**src/rtl/pt_axi4lite_initiator.sv**
```systemverilog
// Single-outstanding AXI4-Lite manager bridging a simple valid/ready request/response port.
// Optional error counter (i_err_clear / o_err_count) when PT_AXI4LITE_INIT_ERR_CNT_EN is defined.
module pt_axi4lite_initiator #(
    parameter int  ADDR_W = 32,
    parameter int  DATA_W = 64,
    localparam int STRB_W = DATA_W / 8
) (
    input  logic              i_clk,
    input  logic              i_rst,
`ifdef PT_AXI4LITE_INIT_ERR_CNT_EN
    input  logic              i_err_clear,
    output logic [7:0]        o_err_count,
`endif
    output logic              o_idle,
    input  logic              i_req_valid,
    output logic              o_req_ready,
    input  logic [ADDR_W-1:0] i_req_addr,
    input  logic              i_req_write,
    input  logic [DATA_W-1:0] i_req_wdata,
    input  logic [STRB_W-1:0] i_req_wstrb,
    output logic              o_rsp_valid,
    input  logic              i_rsp_ready,
    output logic [DATA_W-1:0] o_rsp_rdata,
    output logic              o_rsp_error,
    output logic [ADDR_W-1:0] o_awaddr,
    output logic [2:0]        o_awprot,
    output logic              o_awvalid,
    input  logic              i_awready,
    output logic [DATA_W-1:0] o_wdata,
    output logic [STRB_W-1:0] o_wstrb,
    output logic              o_wvalid,
    input  logic              i_wready,
    input  logic [1:0]        i_bresp,
    input  logic              i_bvalid,
    output logic              o_bready,
    output logic [ADDR_W-1:0] o_araddr,
    output logic [2:0]        o_arprot,
    output logic              o_arvalid,
    input  logic              i_arready,
    input  logic [DATA_W-1:0] i_rdata,
    input  logic [1:0]        i_rresp,
    input  logic              i_rvalid,
    output logic              o_rready
);
    typedef enum logic [2:0] {IDLE, WR_REQ, WR_RSP, RD_REQ, RD_RSP, RSP_HOLD} state_t;

    state_t            state_reg;
    logic [ADDR_W-1:0] addr_reg;
    logic [DATA_W-1:0] wdata_reg;
    logic [STRB_W-1:0] wstrb_reg;
    logic [DATA_W-1:0] rdata_reg;
    logic              rsp_error_reg;
    logic              rsp_valid_reg;
    logic              idle_reg;
    logic              awvalid_reg;
    logic              wvalid_reg;
    logic              bready_reg;
    logic              arvalid_reg;
    logic              rready_reg;

    // A channel is still outstanding after this edge if it is valid and not accepted now.
    logic aw_left;
    logic w_left;
    assign aw_left = awvalid_reg & ~i_awready;
    assign w_left  = wvalid_reg & ~i_wready;

    always_ff @(posedge i_clk or posedge i_rst) begin
        if (i_rst) begin
            state_reg     <= IDLE;
            addr_reg      <= '0;
            wdata_reg     <= '0;
            wstrb_reg     <= '0;
            rdata_reg     <= '0;
            rsp_error_reg <= 1'b0;
            rsp_valid_reg <= 1'b0;
            idle_reg      <= 1'b1;
            awvalid_reg   <= 1'b0;
            wvalid_reg    <= 1'b0;
            bready_reg    <= 1'b0;
            arvalid_reg   <= 1'b0;
            rready_reg    <= 1'b0;
        end else begin
            case (state_reg)
                IDLE: begin
                    if (i_req_valid) begin
                        addr_reg  <= i_req_addr;
                        wdata_reg <= i_req_wdata;
                        wstrb_reg <= i_req_wstrb;
                        idle_reg  <= 1'b0;
                        if (i_req_write) begin
                            awvalid_reg <= 1'b1;
                            wvalid_reg  <= 1'b1;
                            state_reg   <= WR_REQ;
                        end else begin
                            arvalid_reg <= 1'b1;
                            state_reg   <= RD_REQ;
                        end
                    end
                end
                WR_REQ: begin
                    awvalid_reg <= aw_left;
                    wvalid_reg  <= w_left;
                    if (!aw_left && !w_left) begin
                        bready_reg <= 1'b1;
                        state_reg  <= WR_RSP;
                    end
                end
                WR_RSP: begin
                    if (i_bvalid) begin
                        bready_reg    <= 1'b0;
                        rdata_reg     <= '0;
                        rsp_error_reg <= i_bresp[1];
                        rsp_valid_reg <= 1'b1;
                        state_reg     <= RSP_HOLD;
                    end
                end
                RD_REQ: begin
                    if (i_arready) begin
                        arvalid_reg <= 1'b0;
                        rready_reg  <= 1'b1;
                        state_reg   <= RD_RSP;
                    end
                end
                RD_RSP: begin
                    if (i_rvalid) begin
                        rready_reg    <= 1'b0;
                        rdata_reg     <= i_rdata;
                        rsp_error_reg <= i_rresp[1];
                        rsp_valid_reg <= 1'b1;
                        state_reg     <= RSP_HOLD;
                    end
                end
                RSP_HOLD: begin
                    if (i_rsp_ready) begin
                        rsp_valid_reg <= 1'b0;
                        idle_reg      <= 1'b1;
                        state_reg     <= IDLE;
                    end
                end
                default: begin
                    idle_reg  <= 1'b1;
                    state_reg <= IDLE;
                end
            endcase
        end
    end

`ifdef PT_AXI4LITE_INIT_ERR_CNT_EN
    // Counted when an erroring response is captured, i.e. as it is issued.
    logic       err_event;
    logic [7:0] err_count_reg;
    assign err_event = ((state_reg == WR_RSP) && i_bvalid && i_bresp[1]) ||
                       ((state_reg == RD_RSP) && i_rvalid && i_rresp[1]);

    always_ff @(posedge i_clk or posedge i_rst) begin
        if (i_rst) begin
            err_count_reg <= 8'd0;
        end else if (i_err_clear) begin
            err_count_reg <= 8'd0;
        end else if (err_event && (err_count_reg != 8'hFF)) begin
            err_count_reg <= err_count_reg + 8'd1;
        end
    end
    assign o_err_count = err_count_reg;
`endif

    assign o_idle      = idle_reg;
    assign o_req_ready = idle_reg;
    assign o_rsp_valid = rsp_valid_reg;
    assign o_rsp_rdata = rdata_reg;
    assign o_rsp_error = rsp_error_reg;
    assign o_awaddr    = addr_reg;
    assign o_awprot    = 3'b000;
    assign o_awvalid   = awvalid_reg;
    assign o_wdata     = wdata_reg;
    assign o_wstrb     = wstrb_reg;
    assign o_wvalid    = wvalid_reg;
    assign o_bready    = bready_reg;
    assign o_araddr    = addr_reg;
    assign o_arprot    = 3'b000;
    assign o_arvalid   = arvalid_reg;
    assign o_rready    = rready_reg;
endmodule

```
**config.mk**
```make
export PLATFORM = asap7
export DESIGN_NAME = pt_axi4lite_initiator
export DESIGN_NICKNAME = d
export VERILOG_FILES = /design/src/rtl/pt_axi4lite_initiator.sv
export SDC_FILE = /design/constraint.sdc
export NUM_CORES = 1
export LEC_CHECK = 0
export CAP_MARGIN = 20
export CORE_ASPECT_RATIO = 1.4
export CORE_MARGIN = 2
export CORE_UTILIZATION = 50
export CORNER = TC
export DETAILED_ROUTE_END_ITERATION = 10
export DONT_BUFFER_PORTS = 1
export PLACE_DENSITY = 0.7
export SLEW_MARGIN = 20
export SYNTH_ARGS = -nofsm -noshare
export SYNTH_HDL_FRONTEND = slang
export SYNTH_SLANG_ARGS = --single-unit
```
**constraint.sdc**
```tcl
# times in ps, capacitances in fF
create_clock -name i_clk -period 664 [get_ports i_clk]
set_input_delay 66.4 -clock i_clk [delete_from_list [all_inputs] [get_ports i_clk]]
set_output_delay 66.4 -clock i_clk [all_outputs]
set_load 2 [all_outputs]
```
Word-level counts from Yosys, hierarchy flattened. Index checks and enable logic that the tools add are counted.

Logic and storage cells: 86. Input bits: 182. Output and inout port bits: 215. Register bits after elaboration: 179.

Mux-type cells: 35. Eq/ne operators: 13. Bitwise operators: 5. Reductions and logical operators: 20.

Operator list (number): 64-bit two-way mux (2); 64-bit one-hot mux with 2 select lines (1); 3-bit two-way mux (6); 3-bit one-hot mux with 6 select lines (1); 1-bit two-way mux (16); 2-bit != test, second input constant (8); 3-bit AND reduction (5); 1-bit one-hot mux with 2 select lines (6); 2-bit nonzero test (5); 4-bit AND reduction (2); 3-bit by 2-bit equality test with 1-bit output, second input constant (2); 3-bit equality test, second input constant (2); 1-bit one-hot mux with 3 select lines (2); 6-bit AND reduction (1); 4-bit OR reduction (1); 3-bit by 1-bit equality test with 1-bit output, second input constant (1); 3-bit zero test (1); 1-bit NOT (3); 3-bit nonzero test (1); 1-bit bitwise AND (2); 1-bit zero test (2); 2-bit two-way mux (1); 2-bit AND reduction (1); 1-bit logical AND (1).

Depth between registers and ports, before layout. Gate-level depths: netlist of the first run.

Word-level depth: 6. Mapped depth: 6. Mapped depth without buffers: 5.

Worst setup path after synthesis of the first run. Ideal clock, no wire load.

Kind: reg2reg. From: register state_reg[2]. To: register state_reg[0]. Data required time: 645.0 ps. Period minus slack after synthesis: 240.3 ps. Slack: 423.7 ps. Arrival time: 221.3 ps. Cell stages (with the launch flop): 7. Path buffers: 1. Library setup time: 19.0 ps. Path through: DFFASRHQNx1 -> INVx1 -> AND3x1 -> AO32x1 -> BUFx3 -> OA31x2 -> AO31x2.

Longest elaborated chain between the ends: 3. Elaborated cells between the ends (all ways): 14. Classes of those cells: eq/ne (11); mux (1); reduce/logical (2).

Ends and longest elaborated chain: from (decl) (RTL line 47) `state_t state_reg;`; from (signal assigned) (RTL line 69) `state_reg <= IDLE;`; from (signal assigned) (RTL line 93) `state_reg <= WR_REQ;`; from (signal assigned) (RTL line 96) `state_reg <= RD_REQ;`; 3-bit by 1-bit equality test with 1-bit output (tied with other cells) (RTL line 83) `case (state_reg)`; 2-bit != test (no line); 6-bit AND reduction (no line).

Several ways; a longest one is shown, not always the timed one. A chain may end at the register's enable or synchronous reset.

Worst setup path in the final report of the first run.
From: register state_reg[0]. To: register rdata_reg[34], in the netlist o_rsp_rdata[34].

Longest elaborated chain between the ends: 3. Elaborated cells between the ends (all ways): 7. Classes of those cells: eq/ne (4); mux (1); reduce/logical (2).

Ends and longest elaborated chain: 3-bit equality test / 3-bit by 2-bit equality test with 1-bit output (equally long branches) (RTL line 83); 2-bit != test (no line) / 2-bit nonzero test (equally long branches); 3-bit AND reduction (no line); to (signal assigned) (RTL line 127) `rdata_reg <= i_rdata;`; to (decl) (RTL line 51) `logic [DATA_W-1:0] rdata_reg;`.

Several ways; a longest one is shown, not always the timed one.

==> results of run 1 <==
-- stage by stage --
stage	instance area, um2	total power (W)	utilization, %	cells	setup slack, ps
final	144.2	0.001498	64.47	1278	239.0
after global routing	144.2	0.001548	64.47	1278	225.6
after CTS	137.6	0.001487	61.54	1200	247.4
after detailed placement	121.0	0.001203	54.09	1005	260.2
after global placement	121.0	0.001198	54.09	1005	260.6
after floorplan	123.4	0.001180	-	956	256.3
-- how the worst min path moves through the flow --
| stage | endpoint | from |
|---|---|---|
| floorplan | o_rsp_valid | o_rsp_valid |
| global placement | o_rsp_valid | o_rsp_valid |
| detailed placement | o_rsp_valid | o_rsp_valid |
| CTS | o_araddr[17] | i_req_addr[17] |
| global route | o_rsp_rdata[5] | i_rdata[5] |
| finish | o_rsp_rdata[15] | i_rdata[15] |
-- cell usage in the layout, fill, tap and decap left out, drive strengths merged --
| cell | synthesis | final |
|---|---|---|
| AND2 | 4 | 4 |
| AND3 | 4 | 4 |
| AND4 | 1 | 1 |
| AO21 | 3 | 3 |
| AO31 | 1 | 1 |
| AO32 | 65 | 65 |
| AOI21 | 4 | 4 |
| AOI22 | 1 | 1 |
| BUF | 86 | 271 |
| DFFASRHQN | 179 | 179 |
| INV | 185 | 192 |
| NAND2 | 6 | 6 |
| NOR2 | 3 | 3 |
| OA21 | 110 | 110 |
| OA211 | 2 | 2 |
| OA31 | 2 | 2 |
| OAI21 | 3 | 3 |
| OAI22 | 2 | 2 |
| OR2 | 105 | 105 |
| OR3 | 3 | 3 |
| OR4 | 2 | 2 |
| TIEHI | 1 | 179 |
| TIELO | 1 | 6 |
-- critical path, cell delays in order (launching register included) --
cell and delay, ps:
DFFASRHQNx1 99, INVx1 41, OA211x2 43, OAI21x1 79
BUFx3 73, AO32x1 43, BUFx2 20
-- layer usage --
layer / GRT usage (%) / vias to the layer above
M1: - / 2940
M2: 17.28 / 4402
M3: 18.01 / 1021
M4: 7.831 / 270
M5: 5.081 / 8
M6: 0 / 0
M7: 0 / -
-- kinds of logic (layout without fill, tap and decap cells) --
logic type | after synthesis | after routing | synth area share, %
buffers and inverters | 271 | 463 | 12.93
AO/OA/AOI/OAI | 193 | 193 | 18.40
flip-flops | 179 | 179 | 58.83
AND/OR/NAND/NOR | 128 | 128 | 9.759
other | 2 | 185 | 0.07584
-- power breakdown --
group | leakage [nW] | switching (W) | internal (W)
clock | 6.63 | 0.000114 | 0.000129
combinational | 59.8 | 0.000395 | 0.000261
sequential | 31.5 | 0.0000570 | 0.000542
total | 97.8 | 0.000566 | 0.000932
-- final cells by class --
| cell class | instances | area, um2 |
|---|---|---|
| repair buffers | 246 | 19.06 |
| fillers | 1013 | 79.46 |
| flip-flops and latches | 179 | 67.86 |
| clock buffers | 25 | 4.155 |
| tie cells | 185 | 8.092 |
| well taps | 130 | 3.791 |
| inverters | 185 | 8.150 |
| clock inverters | 7 | 0.6124 |
| multi-input cells | 321 | 32.48 |
==> flow_summary_export.csv, run 1 <==
group,metric,value,unit
synth,yosysMostFrequentCell,"INVx1",
power_and_ir_drop,peakVddDrop,0.003422,V
worst_setup_path,crit_type,"flip-flop to flip-flop",
power_and_ir_drop,power_density,10390,nW/um2
sta,timing.final.crit_share,64.01,%
clock_tree,cts.repair.resized,0,
drt,vias,8641,
sta,tightest_slew,208.3,ps
grt,grt_max_degree,128,
placed_design,io_buffers,0,
worst_hold_path,min_path_type,"input port to flip-flop",
floorplanning,core_area,223.7,um2
synth,yosys_register_bits,179,
placed_design,dp_hpwl,2224,um
job,cap_violations,0,
clock_tree,numCtsBuffers,17,
drt,drt-initial-drc-count,284,
floorplanning,die_area,369.9,um2
synth,synth-main-ff-cell,"DFFASRHQNx1",
synth,avgSynthCellArea,0.1492,um2
worst_setup_path,required,731,ps
synth,synth_top_area_cell,"DFFASRHQNx1",
synth,yosys.cell_types.count,25,
floorplanning,die_w,16.84,um
worst_setup_path,cp-endpoint,"o_rsp_rdata[34]",
synth,synthTopCellsByArea,"DFFASRHQNx1 59%, OA21x2 9.7%, OR2x2 8.0%",
synth,synth_area,115.3,um2
grt,grt_pass1_vias,7428,
sta,relSlewSlack,34.91,%
sta,hold_violations,0,
floorplanning,die_y,21.97,um
drt,drt-m2-wl,849,um
synth,synth_top_area_share,58.83,%
sta,final.setup.tns,0,ps
drt,routed_via_density,6.761,
worst_setup_path,cp-end-kind,"flip-flop",
drt,wl_m4,620,um
clock_tree,ctsHoldBuffers,163,
finish,syn2layout_area_growth,25.02,%
worst_setup_path,timing.rr.start,"state_reg[0]",
drt,totalWireLength,3227,um
sta,skew,5.575,ps
synth,seq_area_frac_synth,58.83,%
grt,overflow,0,
clock_tree,htreeDepth,4,
finish,drive_above_1_share,43.90,%
grt,grt_pass1_wl,4442,um
drt,drc,0,
drt,wl_m3,1499,um
worst_setup_path,cp.arrival,492,ps
synth,ys_warn_count,1,
sta,hold_slack,5.660,ps
status,outcome,"finished, final reports clean",
sta,rsz0062_at_grt,"no",
finish,final_nets,1317,
clock_tree,clock_latency,84,ps
clock_tree,clockRootBuffer,"BUFx4",
worst_setup_path,regToRegSetupSlack,239,ps
finish,diodes,0,
synth,synthArstFlopShare,100.0,%
drt,wire_per_inst,2.525,um
worst_hold_path,hold_depth,2,
floorplanning,std_cell_rows,65,
sta,period_needed,425.0,ps
placed_design,place_congestion,0.5836,
synth,syn_inst,773,
floorplanning,ioPinCount,397,
sta,max_freq,2353,MHz
clock_tree,cts_sinks,179,
clock_tree,cts.reportedPaths.clkPinSlew,17,ps
clock_tree,tritoncts,"built",
synth,synth_common_cells,"185 x INVx1, 179 x DFFASRHQNx1, 110 x OA21x2, 105 x OR2x2, 76 x BUFx2",
worst_setup_path,r2r-end,"o_rsp_rdata[34]",
sta,setup_viol_count_final,0,
drt,dr.pass1.iters,5,
worst_setup_path,critPathLaunch,"state_reg[0]",
worst_setup_path,cp-start-kind,"flip-flop",
sta,drv_slew,0,
worst_setup_path,worstPathMaxFanout,39,
clock_tree,cts_setup_buffers,0,
worst_setup_path,r2r_cells,6,
power_and_ir_drop,leakage,97.84,nW
floorplanning,start_util,51.57,%
clock_tree,clockBufferDepth,2,
drt,drt.antenna.violating_nets,0,
grt,grt_use_total,9.685,%
Power figures use the tool's default switching activity.
==> run 2: changes to the inputs <==
==> constraint.sdc (replaced) <==
# times in ps, capacitances in fF
create_clock -name i_clk -period 350 [get_ports i_clk]
set_input_delay 35 -clock i_clk [delete_from_list [all_inputs] [get_ports i_clk]]
set_output_delay 35 -clock i_clk [all_outputs]
set_load 2 [all_outputs]
==> run 2 against run 1 <==
  * The flow now finishes with violations (hold timing, setup timing)
  * Global-route usage up 0.44 points
  * Via count is 14% higher
  * Worst hold slack lost 18 ps
  * Routed wire length rose by 9.9%
  * Critical endpoint is now o_wdata[8]
  * Total power is 120% higher
  * Sequential power increased by 89%
  * Critical path type unchanged
  * Sequential share of layout area is 4.9 points lower
==> flow_summary_export.csv, run 2 (synthesis gave the netlist of run 1 again) <==
group,metric,value,unit
status,outcome,"complete, but fails checks",
status,violations,"hold timing, setup timing",
floorplanning,start_util,51.57,%
floorplanning,die_area,369.9,um2
finish,multi_input_area,32.48,um2
sta,tightest_slew,262.4,ps
sta,hold_slack,-12.34,ps
grt,overflow,0,
worst_setup_path,critical-path-top-delay-family,"flip-flops",
worst_setup_path,cp.arrival,418,ps
clock_tree,tritoncts,"built",
drt,drt.antenna.violating_nets,0,
power_and_ir_drop,leakage,120.9,nW
worst_setup_path,worst-path-stages,5,
floorplanning,core_area,223.7,um2
drt,totalWireLength,3547,um
clock_tree,htreeDepth,4,
drt,drc,0,
worst_setup_path,critPathLaunch,"state_reg[1]",
sta,setup_viol_count_final,9,
grt,grt_use_total,10.12,%
clock_tree,clock_latency,85,ps
sta,relSlewSlack,18.01,%
finish,final_nets,1542,
sta,timing.final.crit_share,100.4,%
placed_design,place_congestion,0.5795,
floorplanning,std_cell_rows,65,
clock_tree,cts.reportedPaths.clkPinSlew,18,ps
power_and_ir_drop,peakVddDrop,0.006588,V
worst_setup_path,crit_buf_inv,2,
worst_setup_path,critPathSlowestCell,"DFFASRHQNx1",
worst_setup_path,path_cells,"AND3x1 -> AND2x2 -> BUFx10 -> OA21x2 -> BUFx2",
worst_setup_path,cp-start-kind,"flip-flop",
finish,final.fill_count,893,
drt,dr.pass1.iters,4,
finish,final_cell_mix,"461 x BUFx2, 184 x INVx1, 179 x DFFASRHQNx1, 179 x TIEHIx1, 110 x OA21x2",
drt,routed_via_density,6.560,
floorplanning,die_y,21.97,um
drt,wire_per_inst,2.360,um
worst_hold_path,min_path_type,"input port to flip-flop",
clock_tree,numCtsBuffers,17,
placed_design,dp_hpwl,2230,um
power_and_ir_drop,p_total,0.003236,W
worst_setup_path,required,416,ps
power_and_ir_drop,power_density,20090,nW/um2
worst_setup_path,crit_type,"flip-flop to flip-flop",
worst_setup_path,worstPathMaxFanout,106,
worst_setup_path,cp-endpoint,"o_wdata[8]",
drt,drt-initial-drc-count,274,
floorplanning,ioPinCount,397,
clock_tree,cts_sinks,179,
drt,vias,9859,
clock_tree,clockRootBuffer,"BUFx4",
worst_setup_path,timing.rr.start,"state_reg[1]",
finish,seqCellArea,67.86,um2
finish,syn2layout_area_growth,39.63,%
finish,drive_above_1_share,53.10,%
clock_tree,cts_setup_buffers,0,
sta,fin_ws,-1.548,ps
finish,final_area,161.1,um2
sta,period_needed,351.5,ps
worst_setup_path,cp_slowest_stage_delay,78,ps
job,cap_violations,0,
finish,diodes,0,
grt,grt_max_degree,107,
worst_setup_path,r2r-end,"o_wdata[8]",
sta,hold_violations,61,
finish,final_common_cell,"BUFx2",
grt,grt_pass1_wl,4660,um
sta,drv_slew,0,
placed_design,postPlaceCellArea,121.8,um2
sta,max_freq,2845,MHz
worst_setup_path,cp-end-kind,"flip-flop",
sta,final.setup.tns,-9.534,ps
sta,rsz0062_at_grt,"no",
clock_tree,clockBufferDepth,2,
floorplanning,die_w,16.84,um
grt,grt_pass1_vias,8000,
worst_setup_path,r2r_cells,5,
worst_setup_path,regToRegSetupSlack,-2,ps
sta,skew,5.313,ps
placed_design,io_buffers,0,
==> run 2: cell type report <==
type	instances	share of cell area, %
multi-input combinational	321	20.17
tie	185	5.024
clock buffer	22	2.643
timing repair buffer	471	21.71
tap	130	2.354
clock inverter	10	0.9053
sequential	179	42.13
inverter	185	5.061
==> run 2: worst min-delay path, cell delays in order <==
cell	delay [ps]
BUFx2	15
AO32x1	21
BUFx2	18
==> run 2: worst min-delay path by stage <==
stage          slack (ps)            start              end  depth (start not counted)
2_1_floorplan          31         i_wready         o_wvalid                          1
3_3_place_gp           31            i_rst      o_araddr[7]                          1
3_5_place_dp           32            i_rst      o_araddr[7]                          1
4_1_cts               -34  i_req_wdata[18]      o_wdata[18]                          2
5_1_grt               -17      i_rdata[63]  o_rsp_rdata[63]                          3
6_report              -12      i_rdata[40]  o_rsp_rdata[40]                          3
==> run 2: per-stage QoR <==
step	std cells	setup WS, ps	utilization, %
final	1503	-1.548	72.01
after global placement	1011	76.08	54.46
after global routing	1503	17.31	72.01
after detailed placement	1011	73.62	54.46
after floorplan	956	86.24	-
after CTS	1252	48.22	63.83
==> run 2: timing repair <==
item | in CTS | in global routing
hold buffers | 209 | 251
hold endpoints to repair | 213 | 156
resized for setup | 0 | 0
==> run 2: where the power goes <==
part           internal, W  switching [W]
sequential         0.00103       0.000101
clock             0.000268       0.000239
combinational     0.000743       0.000857
==> run 2: per-layer routing <==
layer	vias to the layer above	wire length (um)	global-route usage (%)
M7	-	0	0
M6	0	0	0
M5	6	251	5.794
M4	260	687	7.873
M3	1177	1709	19.10
M2	5026	898	17.57
M1	3390	-	-
==> run 3: changes to the inputs <==
--- a/config.mk
+++ b/config.mk
@@ -13,6 +13,7 @@
 export DETAILED_ROUTE_END_ITERATION = 10
 export DONT_BUFFER_PORTS = 1
 export PLACE_DENSITY = 0.7
+export RECOVER_POWER = 25
 export SLEW_MARGIN = 20
 export SYNTH_ARGS = -nofsm -noshare
 export SYNTH_HDL_FRONTEND = slang
==> run 3 against run 2 <==
  * The flow finishes with violations (hold timing, slew limit, setup timing)
  * Worst hold slack lost 0.31 ps
  * Via count rose by 0.51%
  * Fmax is essentially flat
  * Cell count is the same
  * First-iteration DRC count increased by 0.36%
  * Clock power barely moved
  * Largest cell class unchanged
  * Largest power group unchanged
==> flow_summary_export.csv, run 3 (synthesis gave the netlist of run 1 again) <==
group,metric,value,unit
sta,skew,5.313,ps
finish,drive_above_1_share,53.02,%
clock_tree,numCtsBuffers,17,
sta,max_freq,2843,MHz
drt,totalWireLength,3545,um
power_and_ir_drop,peakVddDrop,0.006596,V
grt,overflow,0,
power_and_ir_drop,clkPwrFrac,15.7,%
grt,grt_max_degree,107,
worst_setup_path,crit_type,"flip-flop to flip-flop",
finish,final_nets,1542,
sta,relSlewSlack,-27.45,%
worst_hold_path,min_path_type,"input port to flip-flop",
drt,drc,0,
placed_design,place_ws,73.62,ps
floorplanning,die_area,369.9,um2
finish,diodes,0,
power_and_ir_drop,leakage,120.5,nW
floorplanning,std_cell_rows,65,
drt,vias,9909,
sta,rsz0062_at_grt,"no",
drt,dr.pass1.iters,4,
clock_tree,cts.reportedPaths.clkPinSlew,20,ps
clock_tree,htreeDepth,4,
clock_tree,clock_latency,85,ps
grt,grt_use_total,10.12,%
finish,instances_no_fill,1503,
finish,final_cell_mix,"463 x BUFx2, 185 x INVx1, 179 x DFFASRHQNx1, 179 x TIEHIx1, 110 x OA21x2",
power_and_ir_drop,intPower,0.002039,W
grt,grt_pass1_vias,8000,
floorplanning,die_w,16.84,um
clock_tree,cts.repair.resized,0,
floorplanning,start_util,51.57,%
finish,final_util,71.92,%
sta,timing.final.crit_share,100.5,%
sta,fin_ws,-1.710,ps
clock_tree,tritoncts,"built",
sta,setup_viol_count_final,7,
drt,drt-initial-drc-count,275,
worst_setup_path,cp_slowest_stage_delay,78,ps
worst_setup_path,cp-end-kind,"flip-flop",
worst_setup_path,crit_buf_inv,2,
worst_setup_path,critical-path-top-delay-family,"flip-flops",
placed_design,dp_hpwl,2230,um
floorplanning,die_y,21.97,um
finish,final_common_cell,"BUFx2",
power_and_ir_drop,p_sw,0.001197,W
placed_design,dp.cells,1011,
placed_design,place_congestion,0.5795,
placed_design,io_buffers,0,
drt,wl_m3,1697,um
sta,hold_slack,-12.65,ps
sta,period_needed,351.7,ps
worst_setup_path,path_cells,"AND3x1 -> AND2x2 -> BUFx10 -> OA21x2 -> BUFx2",
power_and_ir_drop,power_density,20120,nW/um2
floorplanning,core_area,223.7,um2
power_and_ir_drop,comb_power_share,49.4,%
sta,tightest_slew,407.8,ps
drt,wire_per_inst,2.359,um
job,cap_violations,0,
clock_tree,clockBufferDepth,2,
worst_setup_path,required,416,ps
finish,final.fill_count,892,
status,outcome,"complete, but fails checks",
floorplanning,ioPinCount,397,
grt,grt_pass1_wl,4660,um
sta,drv_slew,115,
clock_tree,cts_sinks,179,
finish,syn2layout_area_growth,39.45,%
power_and_ir_drop,p_seq_share,34.9,%
power_and_ir_drop,switching_share,36.99,%
drt,routed_via_density,6.593,
worst_setup_path,cp-start-kind,"flip-flop",
status,violations,"hold timing, slew limit, setup timing",
drt,drt-m2-wl,884,um
clock_tree,clockRootBuffer,"BUFx4",
worst_setup_path,cp.arrival,418,ps
worst_setup_path,critPathSlowestCell,"DFFASRHQNx1",
drt,drt.antenna.violating_nets,0,
drt,wl_m4,704,um
sta,hold_violations,55,
worst_setup_path,worstPathMaxFanout,106,
run 3: power groups by stage:
stage          combinational (W)  clock, W  sequential, W
4_1_cts                  0.00137  0.000511        0.00112
5_1_grt                  0.00166  0.000528        0.00114
3_3_place_gp             0.00115         0        0.00113
2_1_floorplan            0.00111         0        0.00113
3_5_place_dp             0.00116         0        0.00114
6_report                 0.00160  0.000507        0.00113
run 3: what timing repair did:
| action | CTS | global route |
|---|---|---|
| endpoints found under the hold margin | 213 | 156 |
| hold buffers | 209 | 251 |
| setup buffers | 0 | 0 |
run 3: final timing paths:
| kind | start | endpoint | slack [ps] | cells past startpoint |
|---|---|---|---|---|
| max | state_reg[1] | o_wdata[8] | -2 | 5 |
| min reg2reg | o_idle | o_idle | 64 | 1 |
| min in group asynchronous | i_rst | o_araddr[7] | 27 | 4 |
| min | i_rdata[60] | o_rsp_rdata[60] | -13 | 3 |
| max in group asynchronous | i_rst | o_wstrb[0] | 174 | 4 |
| max reg2reg | state_reg[1] | o_wdata[8] | -2 | 5 |
run 3: per-stage QoR:
stage	hold WS [ps]	power (W)	setup TNS [ps]	area, um2
3_3_place_gp	31.01	0.002287	0	121.8
6_report	-12.65	0.003236	-5.878	160.8
4_1_cts	-33.73	0.003010	0	142.8
3_5_place_dp	31.65	0.002298	0	121.8
2_1_floorplan	31.21	0.002237	0	123.4
5_1_grt	-17.00	0.003335	0	160.8
run 3: layer usage:
layer / GRT usage (%) / part of all wire (%) / vias up
M2: 17.57 / 25 / 5034
M6: 0 / 0 / 0
M1: - / - / 3390
M4: 7.873 / 20 / 273
M5: 5.794 / 7.3 / 2
M7: 0 / 0 / -
M3: 19.10 / 48 / 1210
run 3: cell type report:
cell class | instances | area, um2 | area share [%]
Sequential cell | 179 | 67.86 | 42.19
Timing Repair Buffer | 471 | 34.82 | 21.65
Multi-Input combinational cell | 321 | 32.48 | 20.20
Inverter | 185 | 8.092 | 5.031
Tie cell | 185 | 8.092 | 5.031
Clock buffer | 22 | 4.257 | 2.647
Tap cell | 130 | 3.791 | 2.357
Clock inverter | 10 | 1.458 | 0.9065
run 3: worst register-to-register path: cells and delay by family, from the launching register on:
kind / cells / stage delay (ps)
compound gates: 1 / 135
buf+inv: 2 / 51
flops: 1 / 78
simple gates: 2 / 68
